[config.mk]
export PLATFORM = asap7
export DESIGN_NAME = ctrl_pipe_flat
export DESIGN_NICKNAME = d
export VERILOG_FILES = /design/src/rtl/ctrl_pipe_if.sv /design/src/rtl/ctrl_pipe.sv /design/src/flat_wrapper.sv
export SDC_FILE = /design/constraint.sdc
export NUM_CORES = 1
export LEC_CHECK = 0
export BUFFER_PORTS_ARGS = -buffer_cell BUFx4_ASAP7_75t_R
export CAP_MARGIN = 20
export CORE_UTILIZATION = 45
export CORNER = BC
export CTS_CLUSTER_SIZE = 24
export DETAILED_ROUTE_END_ITERATION = 16
export GPL_TIMING_DRIVEN = 0
export PLACE_DENSITY = 0.73
export SLEW_MARGIN = 20
export SYNTH_ARGS = -nofsm -noshare
export SYNTH_HDL_FRONTEND = slang
export SYNTH_SLANG_ARGS = --single-unit
[constraint.sdc]
# times in ps, capacitances in fF
create_clock -name clk -period 170 [get_ports clk]
set_input_delay 8.5 -clock clk [delete_from_list [all_inputs] [get_ports clk]]
set_output_delay 8.5 -clock clk [all_outputs]
set_load 2 [all_outputs]
[src/rtl/ctrl_pipe_if.sv]
// Interface between the ID-stage decoder and the pipeline control/hazard unit.
// Carries decoder controls in and the per-stage controls, forwarding selects and hazard flags out.
interface ctrl_pipe_if #(
  parameter int unsigned REG_AW  = 5,
  parameter int unsigned ALUOP_W = 2
);
  logic               id_valid;
  logic               id_regDst;
  logic               id_branch;
  logic               id_LeMem;
  logic               id_memParaReg;
  logic [ALUOP_W-1:0] id_aluOp;
  logic               id_EscreveMem;
  logic               id_OrigAlu;
  logic               id_EscreveReg;
  logic [REG_AW-1:0]  id_rs;
  logic [REG_AW-1:0]  id_rt;
  logic [REG_AW-1:0]  id_rd;
  logic               ex_zero;

  logic               ex_regDst;
  logic               ex_OrigAlu;
  logic [ALUOP_W-1:0] ex_aluOp;
  logic [REG_AW-1:0]  ex_rs;
  logic [REG_AW-1:0]  ex_rt;
  logic [1:0]         fwd_a;
  logic [1:0]         fwd_b;
  logic               mem_LeMem;
  logic               mem_EscreveMem;
  logic               pc_src;
  logic               wb_memParaReg;
  logic               wb_EscreveReg;
  logic [REG_AW-1:0]  wb_dest;
  logic               stall;
  logic               flush;

  modport master (
    output id_valid, id_regDst, id_branch, id_LeMem, id_memParaReg, id_aluOp,
           id_EscreveMem, id_OrigAlu, id_EscreveReg, id_rs, id_rt, id_rd, ex_zero,
    input  ex_regDst, ex_OrigAlu, ex_aluOp, ex_rs, ex_rt, fwd_a, fwd_b,
           mem_LeMem, mem_EscreveMem, pc_src, wb_memParaReg, wb_EscreveReg,
           wb_dest, stall, flush
  );

  modport slave (
    input  id_valid, id_regDst, id_branch, id_LeMem, id_memParaReg, id_aluOp,
           id_EscreveMem, id_OrigAlu, id_EscreveReg, id_rs, id_rt, id_rd, ex_zero,
    output ex_regDst, ex_OrigAlu, ex_aluOp, ex_rs, ex_rt, fwd_a, fwd_b,
           mem_LeMem, mem_EscreveMem, pc_src, wb_memParaReg, wb_EscreveReg,
           wb_dest, stall, flush
  );
endinterface

[src/rtl/ctrl_pipe.sv]
// Control carrier and hazard unit for the 5-stage MIPS core: ID/EX, EX/MEM, MEM/WB
// control registers, load-use stall, beq resolution in MEM with flush, and EX forwarding.
module ctrl_pipe #(
  parameter int unsigned REG_AW  = 5,
  parameter int unsigned ALUOP_W = 2
) (
  input  logic       clk,
  input  logic       rst,
  ctrl_pipe_if.slave bus
);

  typedef struct packed {
    logic               valid;
    logic               regDst;
    logic               branch;
    logic               LeMem;
    logic               memParaReg;
    logic [ALUOP_W-1:0] aluOp;
    logic               EscreveMem;
    logic               OrigAlu;
    logic               EscreveReg;
    logic [REG_AW-1:0]  rs;
    logic [REG_AW-1:0]  rt;
    logic [REG_AW-1:0]  dest;
  } idex_t;

  typedef struct packed {
    logic              valid;
    logic              branch;
    logic              LeMem;
    logic              memParaReg;
    logic              EscreveMem;
    logic              EscreveReg;
    logic [REG_AW-1:0] dest;
    logic              zero;
  } exmem_t;

  typedef struct packed {
    logic              memParaReg;
    logic              EscreveReg;
    logic [REG_AW-1:0] dest;
  } memwb_t;

  idex_t  idex_q,  idex_d;
  exmem_t exmem_q, exmem_d;
  memwb_t memwb_q, memwb_d;

  logic load_use_c;
  logic pc_src_c;
  logic stall_c;

  // Most recent producer wins; register 0 is hardwired and never forwarded.
  function automatic logic [1:0] fwd_sel(input logic [REG_AW-1:0] src,
                                         input exmem_t m, input memwb_t w);
    logic [1:0] sel;
    sel = 2'b00;
    if (m.EscreveReg && (m.dest != '0) && (m.dest == src)) begin
      sel = 2'b10;
    end else if (w.EscreveReg && (w.dest != '0) && (w.dest == src)) begin
      sel = 2'b01;
    end
    return sel;
  endfunction

  always_comb begin
    load_use_c = idex_q.valid && idex_q.LeMem && (idex_q.dest != '0) &&
                 ((idex_q.dest == bus.id_rs) || (idex_q.dest == bus.id_rt)) &&
                 bus.id_valid;
    pc_src_c   = exmem_q.valid && exmem_q.branch && exmem_q.zero;
    // A taken branch squashes the stalled instruction, so the stall is moot.
    stall_c    = load_use_c && !pc_src_c;

    idex_d = '0;
    if (!pc_src_c && !stall_c && bus.id_valid) begin
      idex_d.valid      = 1'b1;
      idex_d.regDst     = bus.id_regDst;
      idex_d.branch     = bus.id_branch;
      idex_d.LeMem      = bus.id_LeMem;
      idex_d.memParaReg = bus.id_memParaReg;
      idex_d.aluOp      = bus.id_aluOp;
      idex_d.EscreveMem = bus.id_EscreveMem;
      idex_d.OrigAlu    = bus.id_OrigAlu;
      idex_d.EscreveReg = bus.id_EscreveReg;
      idex_d.rs         = bus.id_rs;
      idex_d.rt         = bus.id_rt;
      idex_d.dest       = bus.id_regDst ? bus.id_rd : bus.id_rt;
    end

    exmem_d = '0;
    if (!pc_src_c) begin
      exmem_d.valid      = idex_q.valid;
      exmem_d.branch     = idex_q.branch;
      exmem_d.LeMem      = idex_q.LeMem;
      exmem_d.memParaReg = idex_q.memParaReg;
      exmem_d.EscreveMem = idex_q.EscreveMem;
      exmem_d.EscreveReg = idex_q.EscreveReg;
      exmem_d.dest       = idex_q.dest;
      exmem_d.zero       = bus.ex_zero;
    end

    memwb_d            = '0;
    memwb_d.memParaReg = exmem_q.memParaReg;
    memwb_d.EscreveReg = exmem_q.EscreveReg;
    memwb_d.dest       = exmem_q.dest;
  end

  always_ff @(posedge clk) begin
    if (rst) begin
      idex_q  <= '0;
      exmem_q <= '0;
      memwb_q <= '0;
    end else begin
      idex_q  <= idex_d;
      exmem_q <= exmem_d;
      memwb_q <= memwb_d;
    end
  end

  assign bus.ex_regDst      = idex_q.regDst;
  assign bus.ex_OrigAlu     = idex_q.OrigAlu;
  assign bus.ex_aluOp       = idex_q.aluOp;
  assign bus.ex_rs          = idex_q.rs;
  assign bus.ex_rt          = idex_q.rt;
  assign bus.fwd_a          = fwd_sel(idex_q.rs, exmem_q, memwb_q);
  assign bus.fwd_b          = fwd_sel(idex_q.rt, exmem_q, memwb_q);
  assign bus.mem_LeMem      = exmem_q.LeMem;
  assign bus.mem_EscreveMem = exmem_q.EscreveMem;
  assign bus.pc_src         = pc_src_c;
  assign bus.wb_memParaReg  = memwb_q.memParaReg;
  assign bus.wb_EscreveReg  = memwb_q.EscreveReg;
  assign bus.wb_dest        = memwb_q.dest;
  assign bus.stall          = stall_c;
  assign bus.flush          = pc_src_c;

endmodule

[src/flat_wrapper.sv]
// flat-port wrapper written by rule: the top's interface ports become plain ports
module ctrl_pipe_flat 
#(
  parameter int unsigned REG_AW  = 5,
  parameter int unsigned ALUOP_W = 2
)
  (clk, rst, bus_id_valid, bus_id_regDst, bus_id_branch, bus_id_LeMem, bus_id_memParaReg, bus_id_aluOp, bus_id_EscreveMem, bus_id_OrigAlu, bus_id_EscreveReg, bus_id_rs, bus_id_rt, bus_id_rd, bus_ex_zero, bus_ex_regDst, bus_ex_OrigAlu, bus_ex_aluOp, bus_ex_rs, bus_ex_rt, bus_fwd_a, bus_fwd_b, bus_mem_LeMem, bus_mem_EscreveMem, bus_pc_src, bus_wb_memParaReg, bus_wb_EscreveReg, bus_wb_dest, bus_stall, bus_flush);
  ctrl_pipe_if #(.REG_AW(REG_AW), .ALUOP_W(ALUOP_W)) bus_i ();
  input  logic clk;
  input  logic rst;
  input wire logic [$bits(bus_i.id_valid)-1:0] bus_id_valid;
  input wire logic [$bits(bus_i.id_regDst)-1:0] bus_id_regDst;
  input wire logic [$bits(bus_i.id_branch)-1:0] bus_id_branch;
  input wire logic [$bits(bus_i.id_LeMem)-1:0] bus_id_LeMem;
  input wire logic [$bits(bus_i.id_memParaReg)-1:0] bus_id_memParaReg;
  input wire logic [$bits(bus_i.id_aluOp)-1:0] bus_id_aluOp;
  input wire logic [$bits(bus_i.id_EscreveMem)-1:0] bus_id_EscreveMem;
  input wire logic [$bits(bus_i.id_OrigAlu)-1:0] bus_id_OrigAlu;
  input wire logic [$bits(bus_i.id_EscreveReg)-1:0] bus_id_EscreveReg;
  input wire logic [$bits(bus_i.id_rs)-1:0] bus_id_rs;
  input wire logic [$bits(bus_i.id_rt)-1:0] bus_id_rt;
  input wire logic [$bits(bus_i.id_rd)-1:0] bus_id_rd;
  input wire logic [$bits(bus_i.ex_zero)-1:0] bus_ex_zero;
  output wire logic [$bits(bus_i.ex_regDst)-1:0] bus_ex_regDst;
  output wire logic [$bits(bus_i.ex_OrigAlu)-1:0] bus_ex_OrigAlu;
  output wire logic [$bits(bus_i.ex_aluOp)-1:0] bus_ex_aluOp;
  output wire logic [$bits(bus_i.ex_rs)-1:0] bus_ex_rs;
  output wire logic [$bits(bus_i.ex_rt)-1:0] bus_ex_rt;
  output wire logic [$bits(bus_i.fwd_a)-1:0] bus_fwd_a;
  output wire logic [$bits(bus_i.fwd_b)-1:0] bus_fwd_b;
  output wire logic [$bits(bus_i.mem_LeMem)-1:0] bus_mem_LeMem;
  output wire logic [$bits(bus_i.mem_EscreveMem)-1:0] bus_mem_EscreveMem;
  output wire logic [$bits(bus_i.pc_src)-1:0] bus_pc_src;
  output wire logic [$bits(bus_i.wb_memParaReg)-1:0] bus_wb_memParaReg;
  output wire logic [$bits(bus_i.wb_EscreveReg)-1:0] bus_wb_EscreveReg;
  output wire logic [$bits(bus_i.wb_dest)-1:0] bus_wb_dest;
  output wire logic [$bits(bus_i.stall)-1:0] bus_stall;
  output wire logic [$bits(bus_i.flush)-1:0] bus_flush;
  assign bus_i.id_valid = bus_id_valid;
  assign bus_i.id_regDst = bus_id_regDst;
  assign bus_i.id_branch = bus_id_branch;
  assign bus_i.id_LeMem = bus_id_LeMem;
  assign bus_i.id_memParaReg = bus_id_memParaReg;
  assign bus_i.id_aluOp = bus_id_aluOp;
  assign bus_i.id_EscreveMem = bus_id_EscreveMem;
  assign bus_i.id_OrigAlu = bus_id_OrigAlu;
  assign bus_i.id_EscreveReg = bus_id_EscreveReg;
  assign bus_i.id_rs = bus_id_rs;
  assign bus_i.id_rt = bus_id_rt;
  assign bus_i.id_rd = bus_id_rd;
  assign bus_i.ex_zero = bus_ex_zero;
  assign bus_ex_regDst = bus_i.ex_regDst;
  assign bus_ex_OrigAlu = bus_i.ex_OrigAlu;
  assign bus_ex_aluOp = bus_i.ex_aluOp;
  assign bus_ex_rs = bus_i.ex_rs;
  assign bus_ex_rt = bus_i.ex_rt;
  assign bus_fwd_a = bus_i.fwd_a;
  assign bus_fwd_b = bus_i.fwd_b;
  assign bus_mem_LeMem = bus_i.mem_LeMem;
  assign bus_mem_EscreveMem = bus_i.mem_EscreveMem;
  assign bus_pc_src = bus_i.pc_src;
  assign bus_wb_memParaReg = bus_i.wb_memParaReg;
  assign bus_wb_EscreveReg = bus_i.wb_EscreveReg;
  assign bus_wb_dest = bus_i.wb_dest;
  assign bus_stall = bus_i.stall;
  assign bus_flush = bus_i.flush;
  ctrl_pipe #(.REG_AW(REG_AW), .ALUOP_W(ALUOP_W)) u_core (.clk(clk), .rst(rst), .bus(bus_i));
endmodule
# Word level (Yosys, flattened, before mapping)
# Cells that the tools add are included.
[classes]
eq_ne = 6
mux = 6
bitwise = 1
n_reduce_logical = 23
[op_table]
columns = ["op", "n"]
rows = [
  ["$eq A5 B5 Y1", 6],
  ["$mux W25", 1],
  ["$logic_and A1 B1 Y1", 15],
  ["$reduce_bool A5 Y1", 3],
  ["$mux W5", 1],
  ["$mux W2", 2],
  ["$reduce_or A2 Y1", 2],
  ["$logic_not A1 Y1", 2],
  ["$mux W1", 2],
  ["$logic_or A1 B1 Y1", 1],
  ["$not A1 Y1", 1],
]
[totals]
register_bits = 44
input_bits = 28
output_inout_bits = 30
wordCells = 59

# Longest topological paths before layout
# Gate-level depths: netlist (run 1).
[logic_depth]
depth_word = 10
depth_mapped = 6
depth_no_buf = 5

# Worst setup path before layout (run 1)
# Ideal clock, no wire load.
[synth_path]
path_kind = "register -> register"
start = "register u_core.idex_q[2] in the netlist's numbering"
end = "register u_core.idex_q, in the netlist u_core.bus.ex_rs[2]"
setup_ps = 15.4
t_arrival_ps = 154.5
required_time_ps = 154.6
slack_ps = 0.1
path_stages_with_launch = 6
n_path_buf = 1
synth_period_minus_slack_ps = 169.9
cell_sequence = "DFFHQNx1 -> AND5x1 -> OR5x1 -> AO21x2 -> BUFx6f -> AND4x2"
[synth_between]
elab_chain_cells = 10
elab_cells_between_ends = 13
cone_classes = "eq/ne (2); bitwise (1); reduce/logical (10)"
[synth_rtl]
columns = ["element", "line_no", "text"]
rows = [
  ["start, declared", "ctrl_pipe.sv:44", "idex_t idex_q, idex_d;"],
  ["start signal, assigned", "ctrl_pipe.sv:113", "idex_q <= idex_d;"],
  ["$eq A5 B5 Y1 / $reduce_bool A5 Y1 (equally long branches)", "ctrl_pipe.sv:67, ctrl_pipe.sv:66", ""],
  ["$logic_or A1 B1 Y1 / $logic_and A1 B1 Y1 (equally long branches)", "ctrl_pipe.sv:67, ctrl_pipe.sv:66", ""],
  ["$logic_and A1 B1 Y1 (*)", "ctrl_pipe.sv:66", "load_use_c = idex_q.valid && idex_q.LeMem && (idex_q.dest != '0) &&"],
  ["$logic_and A1 B1 Y1 (*)", "ctrl_pipe.sv:67", "((idex_q.dest == bus.id_rs) || (idex_q.dest == bus.id_rt)) &&"],
  ["$logic_and A1 B1 Y1 (*)", "ctrl_pipe.sv:71", "stall_c = load_use_c && !pc_src_c;"],
  ["$logic_not A1 Y1 (*)", "ctrl_pipe.sv:74", "if (!pc_src_c && !stall_c && bus.id_valid) begin"],
  ["$logic_and A1 B1 Y1 (*) (2 in a row)", "ctrl_pipe.sv:74", ""],
  ["$not A1 Y1 (no source line) (*)", "-", ""],
  ["$reduce_or A2 Y1 (no source line) (*)", "-", ""],
]
# Every way passes the cells marked *; elsewhere a longest branch is shown, timed or not.
# A chain may end at the register's enable or synchronous reset.

# Final worst setup path (run 1)
[layout_path]
start = "register u_core.idex_q[3] in the netlist's numbering"
end = "output port bus_stall"
[layout_between]
elab_chain_cells = 5
elab_cells_between_ends = 8
cone_classes = "eq/ne (2); reduce/logical (6)"
[layout_rtl]
columns = ["element", "line_no", "text"]
rows = [
  ["$eq A5 B5 Y1 / $reduce_bool A5 Y1 (equally long branches)", "ctrl_pipe.sv:67, ctrl_pipe.sv:66", ""],
  ["$logic_or A1 B1 Y1 / $logic_and A1 B1 Y1 (equally long branches)", "ctrl_pipe.sv:67, ctrl_pipe.sv:66", ""],
  ["$logic_and A1 B1 Y1 (*)", "ctrl_pipe.sv:66", ""],
  ["$logic_and A1 B1 Y1 (*)", "ctrl_pipe.sv:67", ""],
  ["$logic_and A1 B1 Y1 (*)", "ctrl_pipe.sv:71", ""],
  ["end, declared", "flat_wrapper.sv:37", "output wire logic [$bits(bus_i.stall)-1:0] bus_stall;"],
]
# Marked as above.

==> impl_metrics.toml, run 1 <==
[global_routing]
top_usage_layer = "M3"
global_route.usage.m3 = 0.151
maximum_number_of_pins_on_one_net_before_global_route_repair = 13
grt_first_pass_wirelength_um = 879
grt_usage = 0.0698
first_global_vias = 2097
grt-ovfl-total = 0
grt_util_m2 = 0.126
m4_usage = 0.0352

[timing]
hold_viol = 0
min_period_over_period = 1.25
slack_of_the_critical_path_ps = -42.0
slew_viol_final = 0
maxSlewHeadroom = 0.851
fmax_mhz = 4720
worst_clock_skew_ps = 3.36
unrepaired_setup_endpoints_after_global_routing = "true"
setup_violations = 29
worst_slew_pin_slew_ps = 47.8
period_needed_ps = 212

[detailed_routing]
via_count = 2107
avgViaCountPerCell = 5.40
route.final.wire_length_um = 536
dr.pass1.iters = 2
ant_nets = 0
remaining_drc_errors = 0
detailedRoute.firstIterationViolations = 24
routedWlPerCell_um = 1.37

[place]
dp_hpwl_um = 380
dpl_cell_area_sq_um = 35.6
numPortBuffers = 56
gpl.final_weighted_congestion = 0.518

[status]
run_status = "complete, but fails checks"
violations = "setup timing"

[critical_path]
crit_end = "bus_stall"
critPathMostFrequentCell = "BUFx6f"
cell_count_of_the_worst_reg_to_reg_path = 7
timing.setup.critical_path_class = "reg -> out"
path_cells = "XNOR2x2, OR5x1, AO21x2, BUFx6f, INVx3, BUFx6f"
worstPathBufferInverterCount = 3
cp_max_fo = 4
setup.worst_path.start = "u_core.idex_q[3]"
worstPathArrival_ps = 203
crit_slowest_cell = "DFFHQNx1"
worst-path-stages = 6
critical_path.endpoint_type = "output port"
cpPeakStageDelay_ps = 50
critical_path.startpoint_type = "register"
crit-reg2reg-capture = "u_core.bus.ex_rs[3]"
timing.critical_path.required_ps = 162
critPathTopFamily = "flip-flops"
crit-reg2reg-launch = "u_core.idex_q[3]"
ff2ff_setup_slack_ps = -20

[synthesis]
synthesis.area_sq_um = 28.2
synth_area_per_cell_sq_um = 0.142
synthTopCellsByArea = "DFFHQNx1 (45%), XNOR2x2 (12%), AND4x2 (7.4%)"
synth_async_reset_ratio = 0
ys_dominant_reg_cell = "DFFHQNx1"
synth_nets = 227
yosysWarnings = 1
synth_top_area_share = 0.454
synth_seq_area_share = 0.454
post-synth-top-area-cell = "DFFHQNx1"
post_synth_num_cell_types = 21
cell_count_after_synthesis = 199
postSynthRegisterBits = 44

[floorplan]
placementRows = 29
die-width_um = 9.92
placeableCoreArea_sq_um = 61.7
floorplan.die_area_sq_um = 98.4
initial_utilization = 0.457
chipHeight_um = 9.92
ioPinCount = 58

[layout]
antenna_cells = 0
finish.net_count = 361
layout-area-overhead-vs-synth_pct = 49.5
finalInstanceArea_sq_um = 42.2
drive_above_1_share = 0.648

[pwr]
leak_pwr_uw = 0.0308
powerDensity_nw_per_um2 = 17200
ir_worst_vdd_mv = 3.82
report.power.total_uw = 728

[clocking]
cts_root_buf = "BUFx2"
cts_sinks = 44
cts_buffer_depth = 2
cts_tree = "built"
numCtsBuffers = 5
cts.clk_slew.worst_paths_ps = 26
later_pin_clock_latency_in_the_skew_report_ps = 40
number_of_h_tree_levels = 2

[run]
max_cap_violations = 0

[min_path]
hold-path-cell-count = 4
timing.hold.worst.class = "in -> reg"
-- cell families after synthesis --
group	synth area share
AND/OR/NAND/NOR	0.248
XOR/XNOR	0.170
AO/OA/AOI/OAI	0.0232
flip-flops	0.454
buffers and inverters	0.104
-- sequential cells by signal, indices dropped and copies added, names as in the netlist, 2 cells and up --
| name | count |
|---|---|
| u_core.exmem_q | 10 |
| u_core.idex_q | 11 |
| u_core.bus.ex_rt | 5 |
| u_core.bus.ex_aluOp | 2 |
| u_core.bus.ex_rs | 5 |
| u_core.bus.wb_dest | 5 |
-- cell type report --
| cell class | count | area, sq um |
|---|---|---|
| buffer | 21 | 1.79 |
| timing repair buffer | 127 | 11.7 |
| clock buffer | 5 | 0.365 |
| fill | 285 | 19.5 |
| multi-input combinational | 106 | 12.5 |
| inverter | 28 | 1.30 |
| clock inverter | 1 | 0.0729 |
| tap | 58 | 1.69 |
| sequential | 44 | 12.8 |
-- worst min-delay path by stage --
stage / from / end / slack [ps]
detailed placement: bus_ex_zero / u_core.exmem_q[0] / 26
CTS: bus_ex_zero / u_core.exmem_q[0] / 5
global route: rst / u_core.bus.wb_dest[1] / 4
finish: bus_ex_zero / u_core.exmem_q[0] / 6
global placement: bus_ex_zero / u_core.exmem_q[0] / 26
floorplan: bus_id_rs[0] / u_core.bus.ex_rs[0] / 8
-- cell usage in the layout, fill, tap and decap left out, drive strengths merged --
cell type,instances
NAND2,2
AND5,3
OR3,2
BUF,153
NOR2,19
AO21,6
AND3,3
DFFHQN,44
XNOR2,22
NOR3,1
XOR2,8
INV,29
OR5,5
AND4,26
AOI21,1
AND2,8
-- worst register-to-register path: cells and delay by family, from the launching register on --
family	cells	stage delay [ps]
AOI/OAI and AO/OA	1	22
xor gates and xnor gates	1	28
buffers and inverters	3	45
DFF	1	50
and+or+nand+nor	2	46
-- power breakdown --
| part | internal, uW | total [uW] | leakage, uW | switching, uW |
|---|---|---|---|---|
| Sequential | 401 | 412 | 0.00722 | 11.1 |
| Combinational | 104 | 155 | 0.0233 | 50.8 |
| Clock | 43.4 | 160 | 0.000266 | 117 |
-- cells in the mapped netlist (2+ instances only) --
| cell type | instances |
|---|---|
| XNOR2x2 | 22 |
| AND3x1 | 3 |
| AND4x2 | 18 |
| AND2x2 | 8 |
| DFFHQNx1 | 44 |
| AND5x1 | 3 |
| INVx1 | 27 |
| BUFx6f | 2 |
| OR5x1 | 5 |
| AND4x1 | 8 |
| NAND2x1 | 2 |
| XOR2x2 | 8 |
| AO21x1 | 5 |
| NOR2x1 | 19 |
| BUFx2 | 19 |
-- metrics by stage --
stage	cells	worst slack, ps	TNS [ps]	utilization	hold WS, ps
2_1_floorplan	199	0.0652	0	-	8.05
3_3_place_gp	313	-18.3	-201	0.577	26.2
3_5_place_dp	313	-18.2	-183	0.577	26.4
4_1_cts	384	-39.6	-338	0.670	4.79
5_1_grt	390	-47.6	-616	0.684	4.08
6_report	390	-42.0	-526	0.684	6.11
-- metal layers --
layer / wire length [um] / part of all wire
M7: 0 / 0
M6: 0 / 0
M5: 22 / 0.041
M4: 51 / 0.095
M3: 271 / 0.51
M2: 191 / 0.36
-- repair_timing --
action / CTS / global route
cloned: 0 / 1
setup buffers: 23 / 5
hold endpoints to repair: 31 / 0
endpoints found under the setup margin: 24 / 23
gates resized for setup: 10 / 9
hold buffers: 42 / 0
pin swaps: 18 / 22
(Power assumes the default switching activity.)
==> run 2: changes to the inputs <==
--- a/config.mk
+++ b/config.mk
@@ -13,7 +13,9 @@
 export DETAILED_ROUTE_END_ITERATION = 16
 export GPL_TIMING_DRIVEN = 0
 export PLACE_DENSITY = 0.73
+export REMOVE_ABC_BUFFERS = 1
 export SLEW_MARGIN = 20
 export SYNTH_ARGS = -nofsm -noshare
 export SYNTH_HDL_FRONTEND = slang
 export SYNTH_SLANG_ARGS = --single-unit
+export TNS_END_PERCENT = 20
==> run 2 against run 1 <==
Compared with the run above: the run still ends with setup timing unresolved; sequential power is essentially flat; sequential cell count unchanged; clock power up 65%; routed wire length rose by 5.0%; final cell count shrank 4.4%; largest power group unchanged; highest routed layer unchanged.
==> impl_metrics.toml, run 2 (same netlist as run 1, synthesis figures left out) <==
[clocking]
later_pin_clock_latency_in_the_skew_report_ps = 41
cts_sinks = 44
cts_root_buf = "BUFx2"
cts_tree = "built"
cts_buffer_depth = 2
numCtsBuffers = 5
number_of_h_tree_levels = 2
cts.clk_slew.worst_paths_ps = 29

[floorplan]
ioPinCount = 58
placementRows = 29
chipHeight_um = 9.92
initial_utilization = 0.457
floorplan.die_area_sq_um = 98.4
die-width_um = 9.92
placeableCoreArea_sq_um = 61.7

[detailed_routing]
routedWlPerCell_um = 1.51
detailedRoute.firstIterationViolations = 23
via_count = 2084
route.final.wire_length_um = 563
top_layer = "M5"
detail_route.wirelength.m2_um = 203
remaining_drc_errors = 0
ant_nets = 0
avgViaCountPerCell = 5.59
dr.pass1.iters = 4
m3RoutedLength_um = 289
m4_wirelength_um = 53

[pwr]
power_switching_share = 0.225
powerDensity_nw_per_um2 = 20300
sequential_power_share = 0.497
cellInternalPower_uw = 643
ir_worst_vdd_mv = 5.90
clock_power_share = 0.319
leak_pwr_uw = 0.0288
combinationalPowerShare = 0.185
netSwitchingPower_uw = 187

[layout]
registers.top_by_ff_count = "u_core.idex_q"
layout-area-overhead-vs-synth_pct = 44.9
antenna_cells = 0
mostFrequentLayoutCell = "BUFx4"
finish.net_count = 342
biggestRegsByFlops = "u_core.idex_q x11, u_core.exmem_q x10"
layout.cells.most_common_list = "BUFx4 (52), BUFx2 (48), DFFHQNx1 (44)"
drive_above_1_share = 0.625
finalCoreUtilization = 0.663
largest_register_ff_count = 11
finalNonFillerCells = 373

[critical_path]
cp_max_fo = 4
worstPathArrival_ps = 199
timing.setup.critical_path_class = "reg -> out"
critical_path.startpoint_type = "register"
critical_path.endpoint_type = "output port"
setup.worst_path.start = "u_core.idex_q[3]"
crit-reg2reg-launch = "u_core.idex_q[2]"
timing.critical_path.required_ps = 162

[global_routing]
grt_usage = 0.0722
maximum_number_of_pins_on_one_net_before_global_route_repair = 28
grt-ovfl-total = 0
first_global_vias = 2055
grt_first_pass_wirelength_um = 910

[timing]
min_period_over_period = 1.22
unrepaired_setup_endpoints_after_global_routing = "true"
setup_violations = 30
slack_of_the_critical_path_ps = -37.2
timing.setup.tns_ps = -519
worst_clock_skew_ps = 3.92
timing.hold.ws_ps = 4.43
worst_slew_pin_slew_ps = 147
slew_viol_final = 0
maxSlewHeadroom = 0.539
hold_viol = 0
period_needed_ps = 207
fmax_mhz = 4830

[place]
placed_cells_incl_taps = 293
numPortBuffers = 57
dp_hpwl_um = 362
gpl.final_weighted_congestion = 0.515

[status]
violations = "setup timing"
run_status = "complete, but fails checks"

[min_path]
worst_hold_startpoint = "bus_ex_zero"
timing.hold.worst.class = "in -> reg"

[run]
max_cap_violations = 0
[run 2: worst paths after layout]
path	endpoint	slack (ps)	cells after the start
max	bus_stall	-37	5
min	u_core.exmem_q[0]	4	4
max reg2reg	u_core.idex_q[4]	-20	6
min reg2reg	u_core.exmem_q[8]	34	1
[run 2: per-layer routing]
layer | global-route usage | vias to the layer above
M7 | 0 | -
M1 | - | 868
M3 | 0.158 | 116
M5 | 0.0203 | 0
M6 | 0 | 0
M2 | 0.136 | 1074
M4 | 0.0343 | 26
[run 2: layout make-up]
class / instances / area [sq um]
tap: 58 / 1.69
fill: 296 / 20.8
timing repair buffer: 128 / 11.5
clock buffer: 8 / 0.991
multi-input combinational: 107 / 12.6
inverter: 28 / 1.28
sequential: 44 / 12.8
[run 2: power by group through the flow]
stage                     sequential, uW  combinational, uW  clock (uW)
final                                412                153         264
after global routing                 413                158         277
after CTS                            412                148         266
after detailed placement             429                116           0
after global placement               429                115           0
after floorplan                      427               72.0           0
[run 2: repair_timing]
action                     4_1_cts  5_1_grt
gates resized for setup          9        0
hold endpoints to repair        32        0
pin swaps                       21       10
setup buffers                   21        8
setup endpoints to repair       30       30
gates cloned                     1        0
hold buffers                    42        0
[run 2: per-stage QoR]
step	area [sq um]	worst slack [ps]	total power [uW]
after global routing	40.9	-41.7	848
after global placement	34.1	-29.7	544
after CTS	40.2	-36.1	827
after detailed placement	34.1	-31.3	545
after floorplan	26.6	-2.78	499
final	40.9	-37.2	829
[run 2: critical path: stages (launching register included)]
cell and delay, ps:
DFFHQNx1 50, XNOR2x2 28, OR5x1 37, AO21x2 24, INVx2 7, BUFx6f 12
==> run 3: changes to the inputs <==
--- a/config.mk
+++ b/config.mk
@@ -9,6 +9,7 @@
 export CAP_MARGIN = 20
 export CORE_UTILIZATION = 45
 export CORNER = BC
+export CTS_CLUSTER_DIAMETER = 15
 export CTS_CLUSTER_SIZE = 24
 export DETAILED_ROUTE_END_ITERATION = 16
 export GPL_TIMING_DRIVEN = 0
@@ -18,4 +19,3 @@
 export SYNTH_ARGS = -nofsm -noshare
 export SYNTH_HDL_FRONTEND = slang
 export SYNTH_SLANG_ARGS = --single-unit
-export TNS_END_PERCENT = 20
==> run 3 against run 2 <==
Compared with the run above: the run still ends with setup timing unresolved; critical endpoint unchanged; cell area is 1.1% higher; largest power group unchanged; die area stayed put; critical path depth stayed put; global-route usage hardly changed; hold slack better by 0.16 ps; largest cell class unchanged.
==> impl_metrics.toml, run 3 (same netlist as run 1, synthesis figures left out) <==
[timing]
worst_clock_skew_ps = 3.96
setup_violations = 30
slack_of_the_critical_path_ps = -36.3
maxSlewHeadroom = 0.554
hold_viol = 0
unrepaired_setup_endpoints_after_global_routing = "true"
slew_viol_final = 0
worst_slew_pin_slew_ps = 143
period_needed_ps = 206
fmax_mhz = 4850
min_period_over_period = 1.21

[clocking]
cts_tree = "built"
cts.clk_slew.worst_paths_ps = 29
cts_sinks = 44
cts_buffer_depth = 2
numCtsBuffers = 5
later_pin_clock_latency_in_the_skew_report_ps = 40
cts_root_buf = "BUFx2"
number_of_h_tree_levels = 2

[layout]
antenna_cells = 0
finalCoreUtilization = 0.670
registers.top_by_ff_count = "u_core.idex_q"
finish.net_count = 345
largest_register_ff_count = 11
layout-area-overhead-vs-synth_pct = 46.4
biggestRegsByFlops = "u_core.idex_q x11, u_core.exmem_q x10"
layout.cells.most_common_list = "BUFx4 (52), BUFx2 (48), DFFHQNx1 (44)"
drive_above_1_share = 0.629
mostFrequentLayoutCell = "BUFx4"

[place]
gpl.final_weighted_congestion = 0.515
dp_hpwl_um = 362
numPortBuffers = 57

[detailed_routing]
remaining_drc_errors = 0
route.final.wire_length_um = 554
avgViaCountPerCell = 5.49
via_count = 2066
routedWlPerCell_um = 1.47
ant_nets = 0
detailedRoute.firstIterationViolations = 27
dr.pass1.iters = 4

[critical_path]
timing.setup.critical_path_class = "reg -> out"
worstPathArrival_ps = 198
critical_path.endpoint_type = "output port"
cp_max_fo = 4
timing.critical_path.required_ps = 162
critical_path.startpoint_type = "register"

[run]
max_cap_violations = 0

[floorplan]
initial_utilization = 0.457
die-width_um = 9.92
placementRows = 29
chipHeight_um = 9.92
placeableCoreArea_sq_um = 61.7
ioPinCount = 58
floorplan.die_area_sq_um = 98.4

[global_routing]
first_global_vias = 2073
grt_first_pass_wirelength_um = 919
grt-ovfl-total = 0
maximum_number_of_pins_on_one_net_before_global_route_repair = 28
grt_usage = 0.0725

[pwr]
report.power.total_uw = 829
leak_pwr_uw = 0.0297
powerDensity_nw_per_um2 = 20000
ir_worst_vdd_mv = 6.15

[min_path]
timing.hold.worst.class = "in -> reg"

[status]
violations = "setup timing"
run_status = "complete, but fails checks"
[run 3: report_power, final]
part | switching [uW] | internal, uW | leakage [uW]
combinational | 50.5 | 102 | 0.0217
sequential | 11.0 | 401 | 0.00718
clock | 125 | 140 | 0.000805
[run 3: cell type report]
class	instances	area, sq um
tap	58	1.69
fill	281	20.4
multi-input combinational	107	12.6
sequential	44	12.8
inverter	28	1.28
clock buffer	8	0.991
timing repair buffer	131	12.0
[run 3: final timing paths]
check	startpoint	endpoint	slack [ps]	depth (start not counted)
max	u_core.idex_q[4]	bus_stall	-36	5
min	bus_ex_zero	u_core.exmem_q[0]	5	4
max reg2reg	u_core.idex_q[4]	u_core.bus.ex_rt[1]	-28	7
min reg2reg	u_core.idex_q[20]	u_core.exmem_q[8]	34	1
[run 3: worst max-delay path, stage by stage (launching register included)]
cell	delay, ps
DFFHQNx1	51
XNOR2x2	29
OR5x1	34
AO21x2	23
INVx2	7
BUFx6f	12
[run 3: what timing repair did]
item | 4_1_cts | 5_1_grt
pin swaps | 24 | 15
cloned | 2 | 0
endpoints found under the setup margin | 30 | 30
gates resized for setup | 13 | 2
setup buffers | 23 | 8
endpoints found under the hold margin | 32 | 0
hold buffers | 42 | 0
[run 3: metrics by stage]
| stage | instance area, sq um | instances | hold WS, ps | setup TNS [ps] | setup slack (ps) |
|---|---|---|---|---|---|
| after floorplan | 26.6 | 178 | 3.71 | -56.2 | -2.78 |
| after global placement | 34.1 | 293 | 26.2 | -672 | -29.7 |
| after detailed placement | 34.1 | 293 | 26.3 | -714 | -31.3 |
| after CTS | 40.6 | 368 | 3.82 | -416 | -36.0 |
| after global routing | 41.3 | 376 | 2.59 | -797 | -41.5 |
| final | 41.3 | 376 | 4.59 | -680 | -36.3 |
[run 3: metal layers]
metal  track usage  up-vias  routed length, um
M7               0        -                  0
M6               0        0                  0
M5          0.0203        0                 16
M4          0.0339       23                 54
M3           0.156      112                283
M2           0.141     1057                200
M1               -      874                  -
